<file path="config.mk">
export PLATFORM = asap7
export DESIGN_NAME = fpcvt_pipe
export DESIGN_NICKNAME = d
export VERILOG_FILES = /design/src/rtl/fpcvt_pkg.sv /design/src/rtl/fpcvt_lod.sv /design/src/rtl/fpcvt_pipe.sv
export SDC_FILE = /design/constraint.sdc
export NUM_CORES = 1
export LEC_CHECK = 0
export CAP_MARGIN = 40
export CORE_UTILIZATION = 50
export CORNER = TC
export DETAILED_ROUTE_END_ITERATION = 16
export DONT_BUFFER_PORTS = 1
export PLACE_DENSITY = 0.68
export SYNTH_ARGS = -nofsm -noshare
export SYNTH_HDL_FRONTEND = slang
export SYNTH_HIERARCHICAL = 1
export SYNTH_MINIMUM_KEEP_SIZE = 0
export SYNTH_SLANG_ARGS = --single-unit
</file>
<file path="constraint.sdc">
# times in ps, capacitances in fF
create_clock -name clk -period 520 [get_ports clk]
set_input_delay 52 -clock clk [delete_from_list [all_inputs] [get_ports clk]]
set_output_delay 52 -clock clk [all_outputs]
set_load 10 [all_outputs]
</file>
<file path="src/rtl/fpcvt_pkg.sv">
// Shared constants for the integer-to-small-float conversion pipeline.
package fpcvt_pkg;

    // Default geometry: 12-bit two's-complement in, 3-bit exponent, 4-bit significand out.
    localparam int W_DEF     = 12;
    localparam int EXP_W_DEF = 3;
    localparam int MAN_W_DEF = 4;

    // Stage 1 payload: sign, magnitude (w-1 bits), rounding request.
    function automatic int s1_pay_w(input int w);
        return 1 + (w - 1) + 1;
    endfunction

    // Stage 2 payload: sign, exponent, truncated significand, round bit, rounding request.
    function automatic int s2_pay_w(input int exp_w, input int man_w);
        return 1 + exp_w + man_w + 1 + 1;
    endfunction

    // Stage 3 payload: the final sign/exponent/significand triple.
    function automatic int s3_pay_w(input int exp_w, input int man_w);
        return 1 + exp_w + man_w;
    endfunction

endpackage

</file>
<file path="src/rtl/fpcvt_lod.sv">
// Leading-one detector: position of the most-significant set bit plus an all-zero flag.
module fpcvt_lod #(
    parameter int N  = 11,
    parameter int PW = (N > 1) ? $clog2(N) : 1
) (
    input  logic [N-1:0]  v,
    output logic [PW-1:0] p,
    output logic          zero
);

    // Scan upward so the highest set bit is the last one to win.
    always_comb begin
        p    = '0;
        zero = ~|v;
        for (int i = 0; i < N; i++) begin
            if (v[i]) p = PW'(i);
        end
    end

endmodule

</file>
<file path="src/rtl/fpcvt_pipe.sv">
// Three-stage two's-complement to sign/exponent/significand converter with
// a single global advance enable (the whole pipe stalls together).
module fpcvt_pipe
    import fpcvt_pkg::*;
#(
    parameter int W     = W_DEF,
    parameter int EXP_W = EXP_W_DEF,
    parameter int MAN_W = MAN_W_DEF
) (
    input  logic             clk,
    input  logic             rst_n,
    input  logic             in_valid,
    output logic             in_ready,
    input  logic [W-1:0]     d,
    input  logic             rnd_en,
    output logic             out_valid,
    input  logic             out_ready,
    output logic             s,
    output logic [EXP_W-1:0] e,
    output logic [MAN_W-1:0] f
);

    localparam int N  = W - 1;
    localparam int PW = $clog2(N);

    // The largest exponent the magnitude can need must fit the exponent field.
    if (W < 4 || EXP_W < 1 || MAN_W < 1 || MAN_W > N || (N - MAN_W) > (2**EXP_W - 1)) begin : g_bad_params
        $error("fpcvt_pipe: illegal W/EXP_W/MAN_W combination");
    end

    logic adv;
    assign adv      = out_ready || !out_valid;
    assign in_ready = adv;

    // ---------------- stage 1: sign and magnitude ----------------
    logic [N-1:0] low, mag_c;
    logic         v1, s1, r1;
    logic [N-1:0] mag1;

    // Negative inputs are negated in N bits; the most-negative code has no
    // positive twin, so it clamps to the largest magnitude.
    always_comb begin
        low   = d[N-1:0];
        mag_c = low;
        if (d[W-1]) mag_c = (low == '0) ? '1 : (~low) + N'(1);
    end

    // Stage 1 register.
    always_ff @(posedge clk) begin
        if (!rst_n) begin
            v1 <= 1'b0; s1 <= 1'b0; r1 <= 1'b0; mag1 <= '0;
        end else if (adv) begin
            v1 <= in_valid; s1 <= d[W-1]; r1 <= rnd_en; mag1 <= mag_c;
        end
    end

    // ---------------- stage 2: normalise ----------------
    logic [PW-1:0]    p, sh;
    logic             zero, big, rb_c;
    logic [N:0]       wide;
    logic [EXP_W-1:0] e_c;
    logic [MAN_W-1:0] f_c;
    logic             v2, s2, r2, rb2;
    logic [EXP_W-1:0] e2;
    logic [MAN_W-1:0] f2;

    fpcvt_lod #(.N(N), .PW(PW)) u_lod (
        .v    (mag1),
        .p    (p),
        .zero (zero)
    );

    // Shift the window so the leading one lands at the significand MSB; the
    // extra zero appended below the LSB makes the round bit fall out as wide[0].
    always_comb begin
        big  = !zero && (p >= PW'(MAN_W));
        sh   = p - PW'(MAN_W - 1);
        wide = {mag1, 1'b0} >> sh;
        e_c  = big ? EXP_W'(sh) : '0;
        f_c  = big ? wide[MAN_W:1] : mag1[MAN_W-1:0];
        rb_c = big && wide[0];
    end

    // Stage 2 register.
    always_ff @(posedge clk) begin
        if (!rst_n) begin
            v2 <= 1'b0; s2 <= 1'b0; r2 <= 1'b0; rb2 <= 1'b0; e2 <= '0; f2 <= '0;
        end else if (adv) begin
            v2 <= v1; s2 <= s1; r2 <= r1; rb2 <= rb_c; e2 <= e_c; f2 <= f_c;
        end
    end

    // ---------------- stage 3: round and saturate ----------------
    logic [MAN_W:0]   fs;
    logic [EXP_W:0]   es;
    logic [MAN_W-1:0] f_r, f_o;
    logic [EXP_W-1:0] e_o;
    logic             v3;

    // A carry out of the significand renormalises to 100..0 with exponent+1;
    // a carry out of the exponent clamps the whole result to all ones.
    always_comb begin
        fs  = {1'b0, f2} + (MAN_W+1)'(r2 && rb2);
        es  = {1'b0, e2} + (EXP_W+1)'(fs[MAN_W]);
        f_r = fs[MAN_W] ? (MAN_W'(1) << (MAN_W - 1)) : fs[MAN_W-1:0];
        e_o = es[EXP_W] ? '1 : es[EXP_W-1:0];
        f_o = es[EXP_W] ? '1 : f_r;
    end

    // Output register; holds while downstream stalls.
    always_ff @(posedge clk) begin
        if (!rst_n) begin
            v3 <= 1'b0; s <= 1'b0; e <= '0; f <= '0;
        end else if (adv) begin
            v3 <= v2; s <= s2; e <= e_o; f <= f_o;
        end
    end

    assign out_valid = v3;

endmodule

</file>
==> results of run 1 <==
## placed cells by master, fill, tap and decap left out, types with 6 or more instances in the layout
master | Yosys | layout
AND2x2 | 9 | 9
AND3x1 | 14 | 14
AO21x1 | 15 | 15
AOI211x1 | 6 | 6
BUFx2 | 17 | 8
BUFx3 | 0 | 6
DFFHQNx1 | 34 | 34
INVx1 | 45 | 44
NAND2x1 | 16 | 16
NOR2x1 | 8 | 8
OA211x2 | 26 | 26
OA21x2 | 42 | 42
OR2x2 | 10 | 10
OR3x1 | 11 | 11
OR4x1 | 7 | 7
XNOR2x2 | 10 | 10
XOR2x2 | 6 | 6
## power groups by stage
stage	clock [uW]	sequential (uW)	combinational, uW
detailed placement	0	102	106
CTS	69.5	98.9	107
finish	68.8	98.8	108
global route	71.7	99.5	112
global placement	0	102	107
floorplan	0	101	101
## Yosys cell counts
cell	number	area, sq um
AND2x2	9	0.787
AND3x1	14	1.22
AND4x1	2	0.204
AO211x2	1	0.233
AO21x1	15	1.31
AO221x1	1	0.146
AO22x1	1	0.131
AO32x1	2	0.233
AOI211x1	6	1.05
AOI21x1	3	0.350
AOI221x1	1	0.204
AOI22x1	1	0.146
BUFx2	17	1.24
DFFHQNx1	34	9.91
INVx1	45	1.97
NAND2x1	16	1.40
NAND2x2	1	0.146
NAND3x1	1	0.160
NOR2x1	8	0.700
OA211x2	26	3.03
OA21x2	42	4.29
OA33x2	1	0.146
OAI21x1	3	0.350
OR2x2	10	0.875
OR3x1	11	0.962
OR4x1	7	0.714
OR5x1	3	0.350
XNOR2x2	10	1.60
XOR2x2	6	0.962
## layer usage
layer	track usage, %	wire [um]
M2	15.8	243
M3	16.2	336
M4	2.42	50
M5	2.40	18
M6	0	0
M7	0	0
## flip-flops by register name, summed over array words and instances (netlist names)
name / count
mag1: 11
s: 1
e2: 3
rb2: 1
r1: 1
f: 4
s2: 1
v2: 1
s1: 1
f2: 4
r2: 1
e: 3
v1: 1
out_valid: 1
## logic make-up after synthesis
family	after synthesis
XOR/XNOR	16
flip-flops	34
buffers and inverters	62
AO/OA/AOI/OAI	103
AND/OR/NAND/NOR	82
## critical path: stages (launching register included)
cell	delay, ps
DFFHQNx1	69
INVx1	28
INVx1	11
OA211x2	35
OA211x2	32
AOI211x1	57
INVx1	61
OA211x2	64
AO211x2	25
OA211x2	34
OA211x2	31
## timing repair
| action | in CTS | in global routing |
|---|---|---|
| endpoints found under the hold margin | 7 | 1 |
| setup buffers | 0 | 0 |
| hold buffers | 2 | 1 |
## layout make-up
type	count	area (sq um)	area share [%]
clock buffer	8	1.12	3.02
inverter	45	1.98	5.33
sequential	34	9.91	26.6
timing repair buffer	9	0.744	2.00
multi-input combinational	201	21.7	58.3
tap	60	1.75	4.70
## metrics by stage
stage	power [uW]	hold slack (ps)	worst slack [ps]	instance area, sq um	instances
after floorplan	202	54.3	141	34.8	297
after global placement	209	55.2	83.1	35.9	346
after detailed placement	209	55.6	77.5	35.9	346
after CTS	276	1.62	75.2	37.1	356
after global routing	283	4.35	56.0	37.2	357
final	275	7.90	70.7	37.2	357
## worst max-delay path by stage
| stage | slack, ps | start | cells after the start | to |
|---|---|---|---|---|
| final | 71 | mag1[3]$_SDFFE_PN0P_ | 10 | f2[3]$_SDFFE_PN0P_ |
| after CTS | 75 | mag1[3]$_SDFFE_PN0P_ | 10 | f2[3]$_SDFFE_PN0P_ |
| after global placement | 83 | mag1[3]$_SDFFE_PN0P_ | 10 | f2[3]$_SDFFE_PN0P_ |
| after detailed placement | 78 | mag1[3]$_SDFFE_PN0P_ | 10 | f2[3]$_SDFFE_PN0P_ |
| after global routing | 56 | mag1[3]$_SDFFE_PN0P_ | 10 | f2[3]$_SDFFE_PN0P_ |
| after floorplan | 141 | mag1[3]$_SDFFE_PN0P_ | 12 | f2[0]$_SDFFE_PN0P_ |
==> results.env, run 1 <==
CTS_ROOT_BUF='BUFx2'
CLK_LATENCY_PS=53
DIE-WIDTH_UM=10.3
SYNTH_FP_NETS=314
ROUTED_WL_UM=649
HOLD_VIOLATIONS=0
DRT-VIAS-PER-INSTANCE=6.99
FINALCRITPERIODSHARE_PCT=86.4
TOTALNEGATIVESETUPSLACK_PS=0
CP.REQUIRED_PS=572
TIMING.SLEW.HEADROOM_PCT=63.4
NUMBER_OF_SINKS_HANDLED_BY_CLOCK_TREE_SYNTHESIS=34
RSZ0062_AT_GRT='no'
ANTENNA_VIOLATING_NETS_POST_ROUTE=0
HOLD_DEPTH=2
CELLLEAKAGEPOWER_uW=0.0304
CTS_MAX_LEVEL=2
POWER_FRAC_SEQ_PCT=35.9
SYNTH_COMPOUND_AREA_SHARE_PCT=33.4
POWER_SWITCHING_SHARE_PCT=32.9
FIN_SKEW_PS=3.93
FINISH.NET_COUNT=313
ENDPOINT_KIND='register'
P_COMB_SHARE_PCT=39.1
HPWLAFTERDP_UM=487
SHARE_OF_THE_YOSYS_CHIP_AREA_BELONGING_TO_REGISTERS_PCT=28.5
AVGSYNTHCELLAREA_SQ_UM=0.117
HOLDCRITPATHCLASS='in -> reg'
RESULT_OF_THE_RUN='finished, final reports clean'
SHARE_OF_SYNTHESIZED_CELL_AREA_IN_AND_OR_NAND_AND_NOR_GATES_PCT=21.6
NETLIST_AREA_SQ_UM=34.8
SYNTH_COMB_AREA_LEADER='compound AO/OA/AOI/OAI gates'
HOLD_PATH.STARTPOINT='out_ready'
GRT_FIRST_PASS_WIRELENGTH_UM=1070
SYN_INST=297
DIE-AREA_SQ_UM=107
R2R_SETUP_SLACK_PS=71
P_CLK_SHARE_PCT=25.0
TIMING.FINAL.MAX_SLEW_VIOLATIONS=0
COREAREA_SQ_UM=67.4
CP_MAX_FO=11
CORE.ROWCOUNT=30
SYNTHTOLAYOUTAREAGROWTH_PCT=6.86
POST_SYNTHESIS_SHARE_OF_CELL_AREA_SPENT_ON_XOR_AND_XNOR_GATES_PCT=7.37
MIN_PERIOD_PS=449
CTS_MAX_PATH_BUFFERS=2
N_ANTENNA_CELL=0
TIMING_WORST_SETUP_PATH_TYPE='reg -> reg'
WL_PER_CELL_UM=1.82
GRT-OVFL-TOTAL=0
MAXCLOCKFREQUENCY_MHz=2230
PATH_CLK_SLEW_PS=35
N_FILL_CELL=359
VDD_IR_DROP_MAX_mV=1.46
TERMINATING_PIN_OF_THE_WORST_HOLD_PATH='f2[0]$_SDFFE_PN0P_'
DRT_FIRST_PASS_ITERS=3
CTS_RESIZED=0
CELLINTERNALPOWER_uW=185
MAX-CAP-VIOLATIONS=0
FINAL_UTIL_PCT=55.3
SYNTHESIS.YOSYS.WARNINGS=33
TRITONCTS='done'
NUMBER_OF_DISTINCT_LIBRARY_CELLS_AFTER_SYNTHESIS=29
ROUTE.VIAS.TOTAL=2496
POWER.DENSITY_nW_PER_UM2=7390
START_KIND='register'
DRT_FIRST_ITER_VIOLATIONS=72
WORST_R2R_PATH_DEPTH=10
SYNTH_FA_HA_AREA_SHARE_PCT=0
FIRST_GLOBAL_VIAS=2333
FLOORPLAN.INITIALDENSITY_PCT=51.7
GRT_MAX_DEGREE=27
REGTOREGENDPOINT='f2[3]$_SDFFE_PN0P_'
PLACE.PORT_BUFFERS=0
LAYOUT-DRIVE-GT1-SHARE_PCT=41.8
GLOBALPLACE.CONGESTION=0.552
SETUP_VIOLATIONS=0
CP.ARRIVAL_PS=502
AGGREGATE_GLOBAL_ROUTE_RESOURCE_USAGE_PCT=7.60
CTS_BUFFERS=5
MAX_SLEW.WORST_PIN.SLEW_PS=117
DIE_H_UM=10.3
TOP_LEVEL_PORTS=27
ROUTE.DETAILED.DRC=0
R2R-START='mag1[3]$_SDFFE_PN0P_'
SYNTH-SEQ-CELLS=34
POWER.SWITCHING_uW=90.5
Note: power is estimated with default switching activity, not from simulation.
==> inputs of run 2 (changes only) <==
--- a/config.mk
+++ b/config.mk
@@ -6,6 +6,7 @@
 export NUM_CORES = 1
 export LEC_CHECK = 0
 export CAP_MARGIN = 40
+export CORE_ASPECT_RATIO = 1.4
 export CORE_UTILIZATION = 50
 export CORNER = TC
 export DETAILED_ROUTE_END_ITERATION = 16
==> run 2 against run 1 <==
Sequential share of layout area is 0.17 points higher. Final area fell by 0.63%. Routed wire length rose by 2.0%. Worst hold slack better by 0.19 ps. Clock-buffer cell count decreased by 2. Combinational power barely moved. Largest power group unchanged. Maximum frequency is essentially flat. Largest cell class unchanged. Core utilization is 1.1 points lower. Critical path type unchanged. Sequential cell count is the same.
==> results.env, run 2 (synthesis results as in run 1) <==
TOP_REGISTER='mag1'  # unchanged
TIMING.SLEW.HEADROOM_PCT=64.5  # was 63.4%
GLOBALPLACE.CONGESTION=0.564  # was 0.552
AGGREGATE_GLOBAL_ROUTE_RESOURCE_USAGE_PCT=7.85  # was 7.60%
FIN_SKEW_PS=5.10  # was 3.93 ps
HPWLAFTERDP_UM=500  # was 487 um
FIRST_GLOBAL_VIAS=2329  # was 2333
FLOORPLAN.INITIALDENSITY_PCT=51.0  # was 51.7%
ENDPOINT_KIND='register'  # unchanged
LARGEST_REGISTER_FF_COUNT=11  # unchanged
ANTENNA_VIOLATING_NETS_POST_ROUTE=0  # unchanged
P_TOTAL_uW=249  # was 275 uW
DRT_FIRST_ITER_VIOLATIONS=74  # was 72
WORST_SETUP_PATH_STARTPOINT='mag1[3]$_SDFFE_PN0P_'  # unchanged
CP.ARRIVAL_PS=499  # was 502 ps
SYNTHTOLAYOUTAREAGROWTH_PCT=6.19  # was 6.86%
DIE-WIDTH_UM=9.05  # was 10.3 um
CP.REQUIRED_PS=570  # was 572 ps
ROUTED_WL_UM=662  # was 649 um
CLK_LATENCY_PS=53  # about the same
SETUP_VIOLATIONS=0  # unchanged
CELLLEAKAGEPOWER_uW=0.0293  # was 0.0304 uW
ROUTE.VIAS.TOTAL=2529  # was 2496
MAXCLOCKFREQUENCY_MHz=2230  # about the same
GRT-OVFL-TOTAL=0  # unchanged
TIMING_WORST_SETUP_PATH_TYPE='reg -> reg'  # unchanged
ROUTE.DETAILED.DRC=0  # unchanged
DRT_FIRST_PASS_ITERS=2  # was 3
CTS_ROOT_BUF='BUFx2'  # unchanged
GRT_MAX_DEGREE=27  # unchanged
CP_MAX_FO=11  # unchanged
TRITONCTS='done'  # unchanged
RESULT_OF_THE_RUN='finished, final reports clean'  # unchanged
VDD_IR_DROP_MAX_mV=1.38  # was 1.46 mV
GRT_FIRST_PASS_WIRELENGTH_UM=1050  # was 1070 um
R2R-START='mag1[3]$_SDFFE_PN0P_'  # unchanged
HOLD_PATH.STARTPOINT='out_ready'  # unchanged
PATH_CLK_SLEW_PS=33  # was 35 ps
WL_PER_CELL_UM=1.80  # was 1.82 um
DIE-AREA_SQ_UM=108  # was 107 sq um
PLACE.PORT_BUFFERS=0  # unchanged
LAYOUT-DRIVE-GT1-SHARE_PCT=41.6  # was 41.8%
N_ANTENNA_CELL=0  # unchanged
FINALCRITPERIODSHARE_PCT=86.4  # about the same
CTS_MAX_LEVEL=2  # unchanged
HOLDCRITPATHCLASS='in -> reg'  # unchanged
MAX_SLEW.WORST_PIN.SLEW_PS=114  # was 117 ps
TIMING.FINAL.MAX_SLEW_VIOLATIONS=0  # unchanged
LAYOUT.CELLS.MOST_COMMON='INVx1'  # unchanged
HOLD_VIOLATIONS=0  # unchanged
CTS_BUFFERS=5  # unchanged
CORE.ROWCOUNT=36  # was 30
MAX-CAP-VIOLATIONS=0  # unchanged
TOTALNEGATIVESETUPSLACK_PS=0  # unchanged
FINISH.NET_COUNT=312  # was 313
DIE_H_UM=11.9  # was 10.3 um
NUMBER_OF_SINKS_HANDLED_BY_CLOCK_TREE_SYNTHESIS=34  # unchanged
COREAREA_SQ_UM=68.2  # was 67.4 sq um
CTS_RESIZED=0  # unchanged
CTS_MAX_PATH_BUFFERS=2  # unchanged
POWER.DENSITY_nW_PER_UM2=6720  # was 7390 nW/um^2
N_FILL_CELL=367  # was 359
REG_TOP3='mag1 x11, f2 x4, f x4'  # unchanged
LAYOUT_COMMON_CELLS='INVx1, OA21x2, DFFHQNx1'  # unchanged
START_KIND='register'  # unchanged
RSZ0062_AT_GRT='no'  # unchanged
TOP_LEVEL_PORTS=27  # unchanged
MIN_PERIOD_PS=449  # about the same
DRT-VIAS-PER-INSTANCE=6.87  # was 6.99
run 2: cell count changes in the layout (fill, tap and decap cells not counted), sizes merged:
cell	change
INV	+2
BUF	-3
run 2: what timing repair did:
item | CTS | global route
endpoints found under the hold margin | 7 | 1
setup buffers | 0 | 0
hold buffers | 2 | 1
run 2: layer usage:
layer / wire length [um] / up-vias / GRT usage [%] / part of all wire [%]
M7: 0 / - / 0 / 0
M6: 0 / 0 / 0 / 0
M5: 29 / 0 / 3.36 / 4.4
M4: 51 / 19 / 2.50 / 7.7
M3: 363 / 129 / 18.1 / 55
M2: 218 / 1355 / 13.9 / 33
M1: - / 1026 / - / -
run 2: critical path, cell delays in order (launching register included):
cell and delay (ps):
DFFHQNx1 69, INVx1 29, INVx1 11, OA211x2 35, OA211x2 32, AOI211x1 56
INVx1 60, OA211x2 63, AO211x2 24, OA211x2 33, OA211x2 31
run 2: per-stage QoR:
step	instances	cell area (sq um)	hold WS [ps]	worst slack, ps	util (%)
after floorplan	297	34.8	54.3	141	-
after global placement	357	36.1	55.4	89.4	53.0
after detailed placement	357	36.1	55.9	79.5	53.0
after CTS	367	36.9	2.59	74.5	54.1
after global routing	368	37.0	4.35	58.9	54.2
final	368	37.0	8.09	70.9	54.2
run 2: layout make-up:
class	count	area (sq um)	area share, %
clock inverters	2	0.146	0.394
well taps	72	2.10	5.68
repair buffers	8	0.656	1.77
inverters	45	1.98	5.36
clock buffers	6	0.481	1.30
flip-flops and latches	34	9.91	26.8
multi-input cells	201	21.7	58.7
run 2: where the power goes:
part           internal (uW)  switching, uW  total, uW  leakage, uW
registers               90.7           8.17       98.9      0.00767
clock network           14.8           27.5       42.4     0.000631
logic                   53.5           53.7        107       0.0210
run 2: path summary, 6_finish.rpt:
kind / to / slack [ps] / cells after the start
setup / recovery: f2[3]$_SDFFE_PN0P_ / 71 / 10
hold / removal: f2[0]$_SDFFE_PN0P_ / 8 / 2
setup reg to reg: f2[3]$_SDFFE_PN0P_ / 71 / 10
hold reg to reg: out_valid$_SDFFE_PN0P_ / 50 / 1
==> inputs of run 3 (changes only) <==
--- a/config.mk
+++ b/config.mk
@@ -11,6 +11,7 @@
 export CORNER = TC
 export DETAILED_ROUTE_END_ITERATION = 16
 export DONT_BUFFER_PORTS = 1
+export HOLD_SLACK_MARGIN = 10.0
 export PLACE_DENSITY = 0.68
 export SYNTH_ARGS = -nofsm -noshare
 export SYNTH_HDL_FRONTEND = slang
==> run 3 against run 2 <==
Sequential power is essentially flat. Worst hold slack gained 6.2 ps. Die area is the same. Final area grew 0.39%.
==> results.env, run 3 (synthesis results as in run 1) <==
RESULT_OF_THE_RUN='finished, final reports clean'  # unchanged
FIN_WS_PS=69.8  # was 70.9 ps
FLOORPLAN.INITIALDENSITY_PCT=51.0  # unchanged
CP_NUM_BUF_INV=3  # unchanged
TIMING.CRITICAL_PATH.MAX_DELAY_FAMILY='compound AO/OA/AOI/OAI gates'  # unchanged
DIE-WIDTH_UM=9.05  # unchanged
MAX-CAP-VIOLATIONS=0  # unchanged
CTS.REPAIR_TIMING.SETUP_BUFFER_COUNT=0  # unchanged
MIN_PERIOD_PS=450  # was 449 ps
LARGEST_REGISTER_FF_COUNT=11  # unchanged
LAYOUT_COMMON_CELLS='INVx1, OA21x2, DFFHQNx1'  # unchanged
SETUP_VIOLATIONS=0  # unchanged
CP_MAX_FO=11  # unchanged
GRT_MAX_DEGREE=22  # was 27
POWER.DENSITY_nW_PER_UM2=6720  # about the same
PLACE.PORT_BUFFERS=0  # unchanged
CRITICAL_PATH.CELL_CHAIN='INVx1 -> INVx1 -> OA211x2 -> OA211x2 -> AOI211x1 -> INVx1 -> OA211x2 -> AO211x2 -> OA211x2 -> OA211x2'  # unchanged
TIMING_WORST_SETUP_PATH_TYPE='reg -> reg'  # unchanged
LAYOUT.CELLS.MOST_COMMON='INVx1'  # unchanged
PATH_CLK_SLEW_PS=35  # was 33 ps
ROUTE.VIAS.TOTAL=2556  # was 2529
WL_PER_CELL_UM=1.84  # was 1.80 um
CRITICAL-PATH-SLOWEST-CELL='DFFHQNx1'  # unchanged
LAYOUT-DRIVE-GT1-SHARE_PCT=41.9  # was 41.6%
CELLLEAKAGEPOWER_uW=0.0295  # was 0.0293 uW
N_ANTENNA_CELL=0  # unchanged
CLK_LATENCY_PS=53  # about the same
GRT_FIRST_PASS_WIRELENGTH_UM=1070  # was 1050 um
DRT_FIRST_PASS_ITERS=2  # unchanged
TOP_REGISTER='mag1'  # unchanged
WORST_PATH_MOST_REPEATED_CELL='OA211x2'  # unchanged
HPWLAFTERDP_UM=500  # unchanged
ROUTE.DETAILED.DRC=0  # unchanged
ROUTED_WL_UM=680  # was 662 um
SLOWEST_DELAY_PS=69  # about the same
SYNTHTOLAYOUTAREAGROWTH_PCT=6.61  # was 6.19%
MAX_SLEW.WORST_PIN.SLEW_PS=115  # was 114 ps
TIMING.SLEW.HEADROOM_PCT=64.1  # was 64.5%
CTS_MAX_PATH_BUFFERS=2  # unchanged
CP.ARRIVAL_PS=500  # was 499 ps
DIE-AREA_SQ_UM=108  # unchanged
TRITONCTS='done'  # unchanged
REGTOREGENDPOINT='f2[3]$_SDFFE_PN0P_'  # unchanged
CTS_BUFFERS=5  # unchanged
GRT-OVFL-TOTAL=0  # unchanged
FINALCRITPERIODSHARE_PCT=86.6  # was 86.4%
TOP_LEVEL_PORTS=27  # unchanged
AGGREGATE_GLOBAL_ROUTE_RESOURCE_USAGE_PCT=7.98  # was 7.85%
DRT_FIRST_ITER_VIOLATIONS=68  # was 74
N_FILL_CELL=367  # unchanged
FINAL_CELL_AREA_SQ_UM=37.1  # was 37.0 sq um
WORST_SETUP_PATH_STARTPOINT='mag1[3]$_SDFFE_PN0P_'  # unchanged
CTS_ROOT_BUF='BUFx2'  # unchanged
POST-PLACE-WS_PS=79.5  # unchanged
ENDPOINT_KIND='register'  # unchanged
DIE_H_UM=11.9  # unchanged
CTS_MAX_LEVEL=2  # unchanged
WORST_R2R_PATH_DEPTH=10  # unchanged
R2R-START='mag1[3]$_SDFFE_PN0P_'  # unchanged
NUMBER_OF_SINKS_HANDLED_BY_CLOCK_TREE_SYNTHESIS=34  # unchanged
DRT-VIAS-PER-INSTANCE=6.91  # was 6.87
CP.REQUIRED_PS=570  # about the same
R2R_SETUP_SLACK_PS=70  # was 71 ps
TIMING.CRITICAL_PATH.DEPTH=10  # unchanged
VDD_IR_DROP_MAX_mV=1.38  # about the same
TIMING.FINAL.MAX_SLEW_VIOLATIONS=0  # unchanged
FIRST_GLOBAL_VIAS=2348  # was 2329
CORE.ROWCOUNT=36  # unchanged
RSZ0062_AT_GRT='no'  # unchanged
HOLD_VIOLATIONS=0  # unchanged
GLOBALPLACE.CONGESTION=0.564  # unchanged
MAXCLOCKFREQUENCY_MHz=2220  # was 2230 MHz
COREAREA_SQ_UM=68.2  # unchanged
TOTALNEGATIVESETUPSLACK_PS=0  # unchanged
CP-ENDPOINT='f2[3]$_SDFFE_PN0P_'  # unchanged
REG_TOP3='mag1 x11, f2 x4, f x4'  # unchanged
START_KIND='register'  # unchanged
ANTENNA_VIOLATING_NETS_POST_ROUTE=0  # unchanged
FINISH.NET_COUNT=314  # was 312
POST_DP_CELL_AREA_SQ_UM=36.1  # unchanged
FIN_SKEW_PS=5.22  # was 5.10 ps
HOLDCRITPATHCLASS='in -> reg'  # unchanged
## run 3: layout make-up
class	count	area (sq um)	share of cell area, %
multi-input combinational	201	21.7	58.5
tap	72	2.10	5.65
sequential	34	9.91	26.7
inverter	45	1.98	5.34
clock buffer	6	0.481	1.30
timing repair buffer	10	0.802	2.16
clock inverter	2	0.146	0.393
## run 3: worst min-delay path by stage
stage	from	to	slack (ps)	cells after the start
3_5_place_dp	v2$_SDFFE_PN0P_	out_valid$_SDFFE_PN0P_	56	1
5_1_grt	rst_n	f2[3]$_SDFFE_PN0P_	10	1
6_report	rst_n	out_valid$_SDFFE_PN0P_	14	2
2_1_floorplan	v2$_SDFFE_PN0P_	out_valid$_SDFFE_PN0P_	54	1
3_3_place_gp	v2$_SDFFE_PN0P_	out_valid$_SDFFE_PN0P_	55	1
4_1_cts	rst_n	f[0]$_SDFFE_PN0P_	10	2
## run 3: layer usage
layer / global-route usage (%) / vias up / wire [um]
M7: 0 / - / 0
M6: 0 / 0 / 0
M5: 3.24 / 0 / 27
M4: 2.50 / 19 / 52
M3: 18.6 / 120 / 377
M2: 14.1 / 1387 / 223
M1: - / 1030 / -
## run 3: timing repair
action                                  CTS  global route
endpoints found under the setup margin    0             0
gates resized for setup                   0             0
hold buffers                              4             1
endpoints found under the hold margin    13            11
## run 3: per-stage QoR
stage                     total power (uW)  hold slack, ps  utilization (%)  cells
after global placement                 209            55.4             53.0    357
after global routing                   258            10.5             54.4    370
final                                  250            14.3             54.4    370
after detailed placement               209            55.9             53.0    357
after CTS                              249            10.3             54.3    369
after floorplan                        202            54.3                -    297
## run 3: power breakdown
part	internal (uW)	switching (uW)
Clock	14.8	27.7
Sequential	90.7	8.13
Combinational	53.6	54.6
Total	159	90.4
